$ cat src/rtl/uart_rx_fifo.sv
// Receive buffer behind the UART receiver: circular FIFO of {break, payload} words
// with a first-word-fall-through read port, level/threshold reporting and sticky overflow.
module uart_rx_fifo #(
  parameter int PAYLOAD_BITS = 8,
  parameter int DEPTH        = 16,
  parameter int THRESHOLD    = 8
) (
  input  logic                     clk,
  input  logic                     resetn,
  input  logic                     rx_valid,
  input  logic [PAYLOAD_BITS-1:0]  rx_data,
  input  logic                     rx_break,
  input  logic                     flush,
  input  logic                     rd_ready,
  output logic                     rd_valid,
  output logic [PAYLOAD_BITS-1:0]  rd_data,
  output logic                     rd_break,
  output logic [$clog2(DEPTH):0]   level,
  output logic                     full,
  output logic                     empty,
  output logic                     irq_thresh,
  output logic                     overflow,
  input  logic                     ovf_clear
);

  localparam int AW = $clog2(DEPTH);
  localparam int PW = AW + 1;
  localparam logic [PW-1:0] DEPTH_L  = PW'(DEPTH);
  localparam logic [PW-1:0] THRESH_L = PW'(THRESHOLD);

  logic [PAYLOAD_BITS:0] mem [DEPTH];
  logic [PW-1:0]         wr_ptr;
  logic [PW-1:0]         rd_ptr;
  logic [PAYLOAD_BITS:0] head;
  logic                  pop;
  logic                  push;
  logic                  drop;

  // Pointer difference with a wrap bit distinguishes full from empty.
  assign level      = wr_ptr - rd_ptr;
  assign full       = (level == DEPTH_L);
  assign empty      = (level == '0);
  assign irq_thresh = (level >= THRESH_L);
  assign rd_valid   = !empty;

  assign head     = mem[rd_ptr[AW-1:0]];
  assign rd_data  = rd_valid ? head[PAYLOAD_BITS-1:0] : '0;
  assign rd_break = rd_valid ? head[PAYLOAD_BITS] : 1'b0;

  // A pop while full frees the slot being written, so that word is still accepted.
  assign pop  = rd_valid & rd_ready & !flush;
  assign push = rx_valid & (!full | (rd_valid & rd_ready)) & !flush;
  assign drop = rx_valid & full & !(rd_valid & rd_ready) & !flush;

  always_ff @(posedge clk) begin
    if (push) begin
      mem[wr_ptr[AW-1:0]] <= {rx_break, rx_data};
    end
  end

  always_ff @(posedge clk or negedge resetn) begin
    if (!resetn) begin
      wr_ptr <= '0;
      rd_ptr <= '0;
    end else if (flush) begin
      rd_ptr <= wr_ptr;
    end else begin
      if (push) begin
        wr_ptr <= wr_ptr + 1'b1;
      end
      if (pop) begin
        rd_ptr <= rd_ptr + 1'b1;
      end
    end
  end

  // Setting beats clearing so a drop in the same cycle as ovf_clear is never lost.
  always_ff @(posedge clk or negedge resetn) begin
    if (!resetn) begin
      overflow <= 1'b0;
    end else if (drop) begin
      overflow <= 1'b1;
    end else if (ovf_clear) begin
      overflow <= 1'b0;
    end
  end

endmodule

$ cat config.mk
export PLATFORM = ihp-sg13g2
export DESIGN_NAME = uart_rx_fifo
export DESIGN_NICKNAME = d
export VERILOG_FILES = /design/src/rtl/uart_rx_fifo.sv
export SDC_FILE = /design/constraint.sdc
export NUM_CORES = 1
export LEC_CHECK = 0
export BUFFER_PORTS_ARGS = -buffer_cell sg13g2_buf_2
export CORE_ASPECT_RATIO = 2
export CORE_UTILIZATION = 48
export DETAILED_ROUTE_END_ITERATION = 8
export PLACE_DENSITY_LB_ADDON = 0.15
export SETUP_SLACK_MARGIN = 0.4
export SLEW_MARGIN = 20
export SYNTH_ARGS = -nofsm -noshare
export SYNTH_HDL_FRONTEND = slang
export SYNTH_SLANG_ARGS = --single-unit
$ cat constraint.sdc
create_clock -name clk -period 2.1 [get_ports clk]
set_input_delay 0.105 -clock clk [delete_from_list [all_inputs] [get_ports clk]]
set_output_delay 0.105 -clock clk [all_outputs]
set_load 0.02 [all_outputs]
; ---- Word-level counts from Yosys, hierarchy flattened
; Memory sizes are Yosys's and may differ from the RTL's.
; Cells that the tools add are included.
[word_totals]
regBits = 11
ram_bits = 144
in_bits = 15
out_inout_bits = 19
elab_cells = 34
memories = 1
[op_classes]
add_sub_neg = 3
order_cmp = 1
n_eq_ne = 1
muxes = 8
n_bitwise = 9
reduce_logical = 8
[memory_table]
columns = memory, words, word_bits, read_ports, rd_clocked_by_memory_dff, write_ports, line_no
row1 = mem, 16, 9, 1, 0, 1, 31  ; logic [PAYLOAD_BITS:0] mem [DEPTH];
[ops]
columns = operator, count
row1 = $add A5 B1 Y5 const B, 2
row2 = $mux W5, 2
row3 = $mux W8, 1
row4 = $and A1 B1 Y1, 7
row5 = $eq A5 B5 Y1 const B, 1
row6 = $ge A5 B4 Y1 const B, 1
row7 = $logic_not A5 Y1, 1
row8 = $mux W1, 5
row9 = $sub A5 B5 Y5, 1
row10 = $logic_not A1 Y1, 4
row11 = $reduce_bool A2 Y1, 2
row12 = $reduce_and A2 Y1, 1
row13 = $not A1 Y1, 1
row14 = $or A1 B1 Y1, 1

; ---- Logic depth before layout (Yosys ltp)
; Gate-level depths: netlist of run 1.
[depth]
ltp_word = 9
depth_mapped = 9
ltp_nobuf = 6

; ---- Worst setup path after synthesis of run 1
; OpenSTA, ideal clock, no wires.
[synth_path]
kind = register to register
from = register rd_ptr[2]
to = memory mem[2][0] (netlist bit)
setup_time_ps = 122
arrival_ps = 1373
path_slack_ps = 605
stages_incl_launch_ff = 10
n_path_buf = 3
synth_period_minus_slack_ps = 1495
path_cell_list = dfrbpq_1 -> buf_8 -> nand2b_2 -> a221oi_1 -> a21oi_2 -> o21ai_1 -> buf_4 -> and4_1 -> buf_8 -> mux2_1
[synth_between]
elab_chain_len = 9
[synth_lines]
columns = element, line_no
row1 = "start, declared", 33  ; logic [PW-1:0] rd_ptr;
row2 = "start signal, assigned", 66  ; rd_ptr <= wr_ptr;
row3 = "start signal, assigned", 72  ; rd_ptr <= rd_ptr + 1'b1;
row4 = $sub A5 B5 Y5 *, 40  ; assign level = wr_ptr - rd_ptr;
row5 = $logic_not A5 Y1, 42  ; assign empty = (level == '0);
row6 = $logic_not A1 Y1, 44  ; assign rd_valid = !empty;
row7 = $and A1 B1 Y1, 52  ; assign push = rx_valid & (!full | (rd_valid & rd_ready)) & !flush;
row8 = $or A1 B1 Y1 *, 52
row9 = $and A1 B1 Y1 * (2 in series), 52
row10 = $mux W1 *, 56  ; if (push) begin
row11 = $mux W1 (not written as such) *, 57  ; mem[wr_ptr[AW-1:0]] <= {rx_break, rx_data};
row12 = "end, declared", 31
; Every way passes the cells marked *; elsewhere a longest branch is shown, timed or not.

; ---- Worst setup path after layout of run 1
[layout_path]
from = register rd_ptr[2]
to = memory mem[15][0] (netlist bit)
; The elaborated chain is that of the path after synthesis.

==> impl_metrics.env, run 1 <==
export IMPL_status="complete, but fails checks"
export IMPL_violations="max-fanout violations"
export IMPL_crit_required_ns=2.35
export IMPL_routedWlPerCell_um=31.9
export IMPL_dieArea_um2=43200
export IMPL_rr_worst_depth=11
export IMPL_crit_type="register to register"
export IMPL_finalNetCount=983
export IMPL_drtIter0Drc=475
export IMPL_drc=0
export IMPL_dp_slack_ns=0.158
export IMPL_timing_max_cap_violations=0
export IMPL_fillCellCount=1259
export IMPL_ant_nets=0
export IMPL_die_h_um=277
export IMPL_relSlewSlack_pct=87.9
export IMPL_min_delay_worst_endpoint="rd_ptr[2]$_DFFE_PN0P_"
export IMPL_hold_path_startpoint="rd_ready"
export IMPL_io_buffers=33
export IMPL_synth_area_per_cell_um2=22.5
export IMPL_finalHoldViolations=0
export IMPL_io_pins=34
export IMPL_p_leak_nw=786
export IMPL_r2r_end="mem[15][0]$_DFFE_PP_"
export IMPL_num_tap_cells=0
export IMPL_synth_area_um2=14100
export IMPL_slowest_stage="dfrbpq_2"
export IMPL_r2r_start="rd_ptr[2]$_DFFE_PN0P_"
export IMPL_cpMostUsedCell="buf_2"
export IMPL_ys_seq_area_share_pct=54.0
export IMPL_fin_util_pct=66.0
export IMPL_wl_metal3_um=11200
export IMPL_grt_antenna_before_repair=0
export IMPL_rsz0062_at_grt="yes"
export IMPL_critical_path_max_stage_delay_ns=0.21
export IMPL_core_area_um2=28700
export IMPL_fp_row_count=63
export IMPL_drive_gt1_share_pct=21.5
export IMPL_htree_levels=5
export IMPL_cts_sink_count=155
export IMPL_cp_cell_sequence="nand2b_2 -> a221oi_1 -> buf_2 -> a21oi_2 -> o21ai_1 -> buf_1 -> buf_2 -> buf_8 -> nand4_1 -> buf_2 -> mux2_1"
export IMPL_drv_fanout=1
export IMPL_first_pass_iters=4
export IMPL_whs_ns=0.0645
export IMPL_synth_cell_types=32
export IMPL_layout_common_cells="mux2_1 (172), dfrbpq_1 (148), tiehi (144), buf_1 (84), buf_8 (79)"
export IMPL_fmax_mhz=525
export IMPL_grt_max_degree=17
export IMPL_die_w_um=156
export IMPL_synthCells=626
export IMPL_layout_commonest_cell="mux2_1"
export IMPL_max_vdd_ir_drop_v=0.0252
export IMPL_setup_tns_ns=0
export IMPL_worstMarginPinSlew_ns=0.303
export IMPL_endpoint_kind="register"
export IMPL_clk_latency_ns=0.38
export IMPL_p_per_area_nw_per_um2=784
export IMPL_cts_buffers=49
export IMPL_diodes=0
export IMPL_finalWirelength_um=31000
export IMPL_worst_setup_path_start_kind="register"
export IMPL_dpl_hpwl_um=21300
export IMPL_start_util_pct=49.0
export IMPL_fin_ws_ns=0.194
export IMPL_wl_metal4_um=2810
export IMPL_dp_cells=820
export IMPL_grt_pass1_wl_um=44800
export IMPL_root_buffer="buf_8"
export IMPL_hold_depth=4
export IMPL_routed_via_density=6.32
export IMPL_skew_ns=0.0178
export IMPL_highest_layer="Metal5"
export IMPL_period_share_pct=90.7
export IMPL_gp_congestion=0.511
export IMPL_grt_pass1_vias=5999
export IMPL_overflow=0
export IMPL_synth_seq_cells=155
export IMPL_cp_data_arrival_time_ns=2.16
export IMPL_ctsLongestPathBuffers=3
export IMPL_maxSlewViolCount=0
export IMPL_finalCriticalPeriod_ns=1.91
export IMPL_r2r_slack_ns=0.19
export IMPL_syn_to_final_growth_pct=34.6
export IMPL_yosysWarningCount=1
export IMPL_cts_tree="built"
export IMPL_clkSlewWorstSetupHoldPaths_ns=0.03
export IMPL_grt_usage_pct=9.37
export IMPL_crit_fanout=5
export IMPL_metal2Wirelength_um=16900
export IMPL_num_vias=6135
export IMPL_finalNonFillerCells=971
export IMPL_finalSetupViolCount=0
export IMPL_hp_class="input port to register"
registers in the layout, indices dropped and copies added, names as in the netlist:
signal    count
mem         144
wr_ptr        5
overflow      1
rd_ptr        5
power by group:
group | internal (mW) | total (mW) | switching (mW)
registers | 5.80 | 6.31 | 0.504
clock network | 2.26 | 3.29 | 1.02
logic | 2.93 | 5.25 | 2.32
cells by family (layout without fill, tap and decap cells):
| group | after synthesis | in the layout | share of synthesized area [%] |
|---|---|---|---|
| mux | 185 | 185 | 25.7 |
| simple gates | 111 | 111 | 7.43 |
| compound gates | 80 | 80 | 6.03 |
| buf+inv | 80 | 282 | 5.30 |
| other cells | 1 | 144 | 0.0516 |
| xor+xnor | 14 | 14 | 1.45 |
| flops | 155 | 155 | 54.0 |
synth_stat cells:
library cell,count,area (um2)
mux2_1,172,3120
dfrbpq_1,155,7590
buf_1,45,327
a22oi_1,26,282
a21oi_1,24,218
nor2b_1,17,154
buf_4,16,232
nor2_1,16,116
o21ai_1,16,145
a221oi_1,13,189
mux4_1,13,495
nand2_1,13,94.3
and2_1,12,109
inv_1,12,65.3
nand4_1,11,120
nor3_1,11,99.8
xnor2_1,11,160
and3_1,7,88.9
nand2b_1,6,54.4
nand3_1,6,54.4
and4_1,5,72.6
buf_8,4,94.3
buf_2,3,27.2
xor2_1,3,43.5
or2_1,2,18.1
a21oi_2,1,14.5
nand2b_2,1,14.5
nand3b_1,1,12.7
nor2b_2,1,12.7
nor4_1,1,10.9
or3_1,1,12.7
tiehi,1,7.26
metrics by stage:
stage,instance area [um2],total power [mW]
after CTS,17900,14.1
after global placement,15400,10.1
final,18900,14.9
after global routing,18900,15.4
after floorplan,15100,8.96
after detailed placement,15400,10.2
final cells by class:
class	count	area, um2	area share [%]
Sequential cell	155	7610	40.2
Clock buffer	49	1500	7.95
Multi-Input combinational cell	390	5830	30.8
Clock inverter	5	27.2	0.144
Inverter	12	76.2	0.403
Tie cell	144	1050	5.52
Timing Repair Buffer	216	2840	15.0
metal layers:
layer	up-vias	global-route usage (%)
Metal1	2944	-
Metal2	2835	25.3
Metal3	335	12.5
Metal4	21	1.15
Metal5	-	0
worst max-delay path: cells and delay by family, from the launching register on:
kind	cells	cell delay (ns)
compound gates	3	0.48
mux	1	0.15
buf+inv	5	0.63
simple gates	2	0.31
flops	1	0.21
timing repair:
action	4_1_cts	5_1_grt
setup endpoints to repair	157	164
setup buffers	40	44
hold buffers	13	0
pin swaps	23	29
gates resized for setup	97	89
endpoints found under the hold margin	26	0
worst max-delay path by stage:
stage,startpoint,endpoint,slack (ns),cells past startpoint
after global placement,rd_ptr[1]$_DFFE_PN0P_,rd_data[3],0.16,9
after floorplan,rd_ptr[2]$_DFFE_PN0P_,mem[2][0]$_DFFE_PP_,0.61,9
after CTS,rd_ptr[2]$_DFFE_PN0P_,rd_data[2],0.36,8
final,rd_ptr[2]$_DFFE_PN0P_,mem[15][0]$_DFFE_PP_,0.19,11
after detailed placement,rd_ptr[2]$_DFFE_PN0P_,rd_data[3],0.16,9
after global routing,rd_ptr[2]$_DFFE_PN0P_,mem[4][6]$_DFFE_PP_,0.13,10
No activity file was read; power rests on OpenSTA's default activity.
==> inputs of run 2 (changes only) <==
--- a/config.mk
+++ b/config.mk
@@ -6,11 +6,10 @@
 export NUM_CORES = 1
 export LEC_CHECK = 0
 export BUFFER_PORTS_ARGS = -buffer_cell sg13g2_buf_2
-export CORE_ASPECT_RATIO = 2
+export CORE_ASPECT_RATIO = 1.2
 export CORE_UTILIZATION = 48
 export DETAILED_ROUTE_END_ITERATION = 8
 export PLACE_DENSITY_LB_ADDON = 0.15
-export SETUP_SLACK_MARGIN = 0.4
 export SLEW_MARGIN = 20
 export SYNTH_ARGS = -nofsm -noshare
 export SYNTH_HDL_FRONTEND = slang
==> impl_metrics.env, run 2 (synthesis gave the netlist of run 1 again) <==
export IMPL_core_area_um2=28800
export IMPL_drive_gt1_share_pct=13.3
export IMPL_fp_row_count=49
export IMPL_drtIter0Drc=283
export IMPL_fin_ws_ns=0.106
export IMPL_layout_commonest_cell="mux2_1"
export IMPL_grt_usage_pct=8.83
export IMPL_clk_latency_ns=0.37
export IMPL_grt_pass1_wl_um=42000
export IMPL_timing_max_cap_violations=0
export IMPL_root_buffer="buf_8"
export IMPL_routedWlPerCell_um=30.6
export IMPL_r2r_start="rd_ptr[1]$_DFFE_PN0P_"
export IMPL_max_vdd_ir_drop_v=0.00849
export IMPL_ant_nets=0
export IMPL_layout_common_cells="mux2_1 (172), dfrbpq_1 (155), tiehi (144), buf_1 (58), buf_2 (56)"
export IMPL_overflow=0
export IMPL_finalSetupViolCount=0
export IMPL_status="complete, but fails checks"
export IMPL_fmax_mhz=501
export IMPL_cpMostUsedCell="buf_2"
export IMPL_num_vias=5462
export IMPL_largest_reg_flops=144
export IMPL_p_leak_nw=852
export IMPL_crit_type="register to output pin"
export IMPL_cp_data_arrival_time_ns=1.89
export IMPL_dpl_hpwl_um=20000
export IMPL_crit_cells=9
export IMPL_r2r_end="mem[13][2]$_DFFE_PP_"
export IMPL_period_share_pct=95.0
export IMPL_rsz0062_at_grt="yes"
export IMPL_grt_pass1_vias=5841
export IMPL_cts_sink_count=155
export IMPL_htree_levels=5
export IMPL_wl_metal4_um=995
export IMPL_worstMarginPinSlew_ns=0.339
export IMPL_cts_buffers=49
export IMPL_crit_required_ns=2.00
export IMPL_start_util_pct=48.8
export IMPL_hp_class="input port to register"
export IMPL_endpoint_kind="output pin"
export IMPL_violations="max-fanout violations"
export IMPL_cp_top_family="buffers and inverters"
export IMPL_rr_worst_depth=8
export IMPL_finalHoldViolations=0
export IMPL_die_h_um=222
export IMPL_crit_start="rd_ptr[2]$_DFFE_PN0P_"
export IMPL_relSlewSlack_pct=86.5
export IMPL_crit_fanout=8
export IMPL_dp_slack_ns=0.145
export IMPL_ctsLongestPathBuffers=3
export IMPL_finalCriticalPeriod_ns=1.99
export IMPL_whs_ns=0.0424
export IMPL_io_pins=34
export IMPL_setup_tns_ns=0
export IMPL_cts_tree="built"
export IMPL_gp_congestion=0.463
export IMPL_first_pass_iters=5
export IMPL_worst_setup_path_start_kind="register"
export IMPL_diodes=0
export IMPL_wl_metal3_um=11800
export IMPL_syn_to_final_growth_pct=22.0
export IMPL_maxSlewViolCount=0
export IMPL_r2r_slack_ns=0.12
export IMPL_io_buffers=33
export IMPL_cp_cell_sequence="buf_2 -> buf_2 -> buf_1 -> mux4_1 -> and2_1 -> a21oi_1 -> and2_1 -> nor3_1 -> buf_2"
export IMPL_drv_fanout=1
export IMPL_postCtsSetupBuffers=0
export IMPL_drc=0
export IMPL_critical_path_max_stage_delay_ns=0.22
export IMPL_routed_via_density=6.17
export IMPL_grt_max_degree=17
export IMPL_cp_endpoint="rd_data[3]"
export IMPL_critical_path_buf_inv_count=4
export IMPL_clkSlewWorstSetupHoldPaths_ns=0.03
export IMPL_dieArea_um2=42500
export IMPL_grt_antenna_before_repair=0
export IMPL_finalNetCount=897
export IMPL_slowest_stage="mux4_1"
export IMPL_p_per_area_nw_per_um2=782
export IMPL_metal2Wirelength_um=14200
export IMPL_finalWirelength_um=27100
export IMPL_skew_ns=0.00411
export IMPL_num_tap_cells=0
export IMPL_die_w_um=191
run 2: cell count changes in the layout (fill, tap and decap cells not counted), moves of 4 or more:
cell,before,now
a21oi_1,19,24
a21oi_2,6,1
buf_1,84,58
buf_16,22,16
buf_4,11,4
buf_8,79,33
dfrbpq_1,148,155
dfrbpq_2,7,0
nor2_1,12,16
nor2_2,4,0
nor3_1,5,10
nor3_2,6,1
run 2: how the worst min path moves through the flow:
stage / start / to / slack (ns) / cells past startpoint
2_1_floorplan: resetn / overflow$_DFFE_PN0P_ / 0.20 / 0
3_3_place_gp: overflow$_DFFE_PN0P_ / overflow$_DFFE_PN0P_ / 0.28 / 2
3_5_place_dp: overflow$_DFFE_PN0P_ / overflow$_DFFE_PN0P_ / 0.29 / 2
4_1_cts: rd_ready / rd_ptr[2]$_DFFE_PN0P_ / 0.02 / 4
5_1_grt: rd_ready / rd_ptr[2]$_DFFE_PN0P_ / 0.05 / 4
6_report: rd_ready / rd_ptr[2]$_DFFE_PN0P_ / 0.04 / 4
run 2: stage by stage:
step	utilization [%]	instance area [um2]	power (mW)	std cells
6_report	59.5	17200	13.4	885
5_1_grt	59.5	17200	14.0	885
4_1_cts	59.4	17100	13.4	885
3_5_place_dp	53.3	15400	10.1	819
3_3_place_gp	53.3	15400	10.0	819
2_1_floorplan	-	15100	8.96	769
run 2: final cells by class:
type / instances / area, um2
Tie cell: 144 / 1050
Timing Repair Buffer: 130 / 1180
Clock inverter: 5 / 27.2
Sequential cell: 155 / 7590
Clock buffer: 49 / 1500
Multi-Input combinational cell: 390 / 5730
Inverter: 12 / 68.9
Fill cell: 1430 / 11700
run 2: repair_timing:
action | 4_1_cts | 5_1_grt
hold buffers | 12 | 0
resized for setup | 8 | 18
pin swaps | 0 | 0
endpoints found under the setup margin | 7 | 14
endpoints found under the hold margin | 22 | 0
run 2: worst reg2reg max path, stage by stage (launching register included):
cell and delay [ns]:
dfrbpq_1 0.21, nor2b_1 0.11, a221oi_1 0.28, a21oi_2 0.14, o21ai_1 0.25, buf_1 0.20
nand4_1 0.27, buf_2 0.24, mux2_1 0.17
run 2: per-layer routing:
layer   GRT usage [%]  share of wire [%]
Metal2           22.4                 53
Metal3           13.7                 44
Metal4          0.201                3.7
Metal5              0              0.089
run 2: power by group:
part	switching, mW	internal, mW
Clock	1.01	2.26
Sequential	0.494	5.79
Combinational	1.88	1.98
Total	3.38	10.0
==> inputs of run 3 (changes only) <==
--- a/config.mk
+++ b/config.mk
@@ -6,8 +6,10 @@
 export NUM_CORES = 1
 export LEC_CHECK = 0
 export BUFFER_PORTS_ARGS = -buffer_cell sg13g2_buf_2
+export CELL_PAD_IN_SITES_DETAIL_PLACEMENT = 1
+export CELL_PAD_IN_SITES_GLOBAL_PLACEMENT = 2
 export CORE_ASPECT_RATIO = 1.2
-export CORE_UTILIZATION = 48
+export CORE_UTILIZATION = 45
 export DETAILED_ROUTE_END_ITERATION = 8
 export PLACE_DENSITY_LB_ADDON = 0.15
 export SLEW_MARGIN = 20
==> impl_metrics.env, run 3 (synthesis gave the netlist of run 1 again) <==
export IMPL_multi_input_area_um2=5720
export IMPL_cp_data_arrival_time_ns=2.25
export IMPL_cts_tree="built"
export IMPL_grt_antenna_before_repair=0
export IMPL_syn_to_final_growth_pct=22.6
export IMPL_htree_levels=5
export IMPL_die_h_um=229
export IMPL_layout_commonest_cell="mux2_1"
export IMPL_dp_slack_ns=0.102
export IMPL_fp_row_count=50
export IMPL_endpoint_kind="register"
export IMPL_crit_fanout=7
export IMPL_metal2Wirelength_um=16200
export IMPL_ff_latch_area_um2=7590
export IMPL_largest_reg_flops=144
export IMPL_overflow=0
export IMPL_fillCellCount=1832
export IMPL_dpl_hpwl_um=22300
export IMPL_num_vias=5457
export IMPL_ant_nets=0
export IMPL_relSlewSlack_pct=88.0
export IMPL_root_buffer="buf_8"
export IMPL_setup_tns_ns=0
export IMPL_finalCriticalPeriod_ns=2.00
export IMPL_critical_path_max_stage_delay_ns=0.28
export IMPL_p_leak_nw=865
export IMPL_dp_cells=824
export IMPL_finalHoldViolations=0
export IMPL_slowest_stage="a221oi_1"
export IMPL_layout_common_cells="mux2_1 (172), dfrbpq_1 (155), tiehi (144), buf_1 (70), buf_2 (52)"
export IMPL_routedWlPerCell_um=33.7
export IMPL_crit_type="register to register"
export IMPL_drive_gt1_share_pct=12.8
export IMPL_fin_util_pct=56.7
export IMPL_switching_power_mw=3.54
export IMPL_clkPwrFrac_pct=24.3
export IMPL_diodes=0
export IMPL_finalNonFillerCells=895
export IMPL_rsz0062_at_grt="yes"
export IMPL_wl_metal3_um=13400
export IMPL_clk_latency_ns=0.37
export IMPL_whs_ns=0.0485
export IMPL_period_share_pct=95.0
export IMPL_timing_max_cap_violations=0
export IMPL_core_area_um2=30400
export IMPL_grt_max_degree=17
export IMPL_grt_usage_pct=9.15
export IMPL_hp_class="input port to register"
export IMPL_grt_pass1_wl_um=45400
export IMPL_first_pass_iters=4
export IMPL_cpMostUsedCell="buf_1"
export IMPL_status="complete, but fails checks"
export IMPL_clkSlewWorstSetupHoldPaths_ns=0.03
export IMPL_drc=0
export IMPL_finalNetCount=907
export IMPL_routed_via_density=6.10
export IMPL_fmax_mhz=501
export IMPL_cp_cell_sequence="nand2b_2 -> a221oi_1 -> a21oi_2 -> o21ai_1 -> buf_2 -> buf_1 -> nand4_1 -> buf_1 -> mux2_1"
export IMPL_dieArea_um2=44900
export IMPL_ctsLongestPathBuffers=3
export IMPL_num_tap_cells=0
export IMPL_worstMarginPinSlew_ns=0.300
export IMPL_p_per_area_nw_per_um2=789
export IMPL_drv_fanout=1
export IMPL_cts_buffers=49
export IMPL_intPower_mw=10.1
export IMPL_start_util_pct=46.3
export IMPL_worst_setup_path_start_kind="register"
export IMPL_cts_sink_count=155
export IMPL_violations="max-fanout violations"
export IMPL_wl_metal4_um=616
export IMPL_comb_power_share_pct=29.5
export IMPL_skew_ns=0.00565
export IMPL_grt_pass1_vias=6109
export IMPL_finalWirelength_um=30200
export IMPL_swShare_pct=26.0
export IMPL_finalSetupViolCount=0
export IMPL_crit_required_ns=2.35
export IMPL_io_pins=34
export IMPL_seq_power_share_pct=46.2
export IMPL_io_buffers=33
export IMPL_fin_ws_ns=0.105
export IMPL_maxSlewViolCount=0
export IMPL_max_vdd_ir_drop_v=0.0217
export IMPL_die_w_um=196
export IMPL_drtIter0Drc=283
export IMPL_gp_congestion=0.476
run 3: what timing repair did:
action,CTS,global route
hold buffers,12,0
gates cloned,0,0
endpoints found under the setup margin,9,76
pin swaps,0,1
setup buffers,0,5
hold endpoints to repair,24,0
resized for setup,8,15
run 3: stage by stage:
stage / area [um2] / power [mW]
after floorplan: 15100 / 8.96
after global placement: 15400 / 10.1
after detailed placement: 15400 / 10.2
after CTS: 17200 / 13.6
after global routing: 17200 / 14.2
final: 17200 / 13.6
run 3: worst max-delay path: cells and delay by family, from the launching register on:
kind / cells / cell delay [ns]
compound gates: 3 / 0.52
buf+inv: 3 / 0.52
simple gates: 2 / 0.41
flops: 1 / 0.22
mux: 1 / 0.19
run 3: worst paths after layout:
check                                   endpoint  depth (start not counted)  slack (ns)             startpoint
setup / recovery             mem[3][4]$_DFFE_PP_                          9        0.10  rd_ptr[2]$_DFFE_PN0P_
hold / removal             rd_ptr[2]$_DFFE_PN0P_                          4        0.05               rd_ready
setup reg to reg             mem[3][4]$_DFFE_PP_                          9        0.10  rd_ptr[2]$_DFFE_PN0P_
hold reg to reg              mem[9][0]$_DFFE_PP_                          1        0.31    mem[9][0]$_DFFE_PP_
max in group asynchronous  wr_ptr[4]$_DFFE_PN0P_                          3        1.51                 resetn
min in group asynchronous  wr_ptr[2]$_DFFE_PN0P_                          2        0.34                 resetn
run 3: final cells by class:
type	instances	share of cell area (%)
repair buffers	140	7.38
clock inverters	5	0.158
flip-flops and latches	155	44.1
tie cells	144	6.06
clock buffers	49	8.73
multi-input cells	390	33.2
inverters	12	0.390
run 3: power groups by stage:
| stage | registers [mW] | logic, mW | clock network (mW) |
|---|---|---|---|
| after detailed placement | 6.32 | 3.92 | 0 |
| after CTS | 6.30 | 3.99 | 3.32 |
| after global routing | 6.39 | 4.34 | 3.46 |
| final | 6.29 | 4.01 | 3.30 |
| after global placement | 6.28 | 3.84 | 0 |
| after floorplan | 6.09 | 2.87 | 0 |
run 3: per-layer routing:
layer,track usage [%],share of wire [%]
Metal2,23.1,54
Metal3,14.3,44
Metal4,0.271,2.0
Metal5,0,0
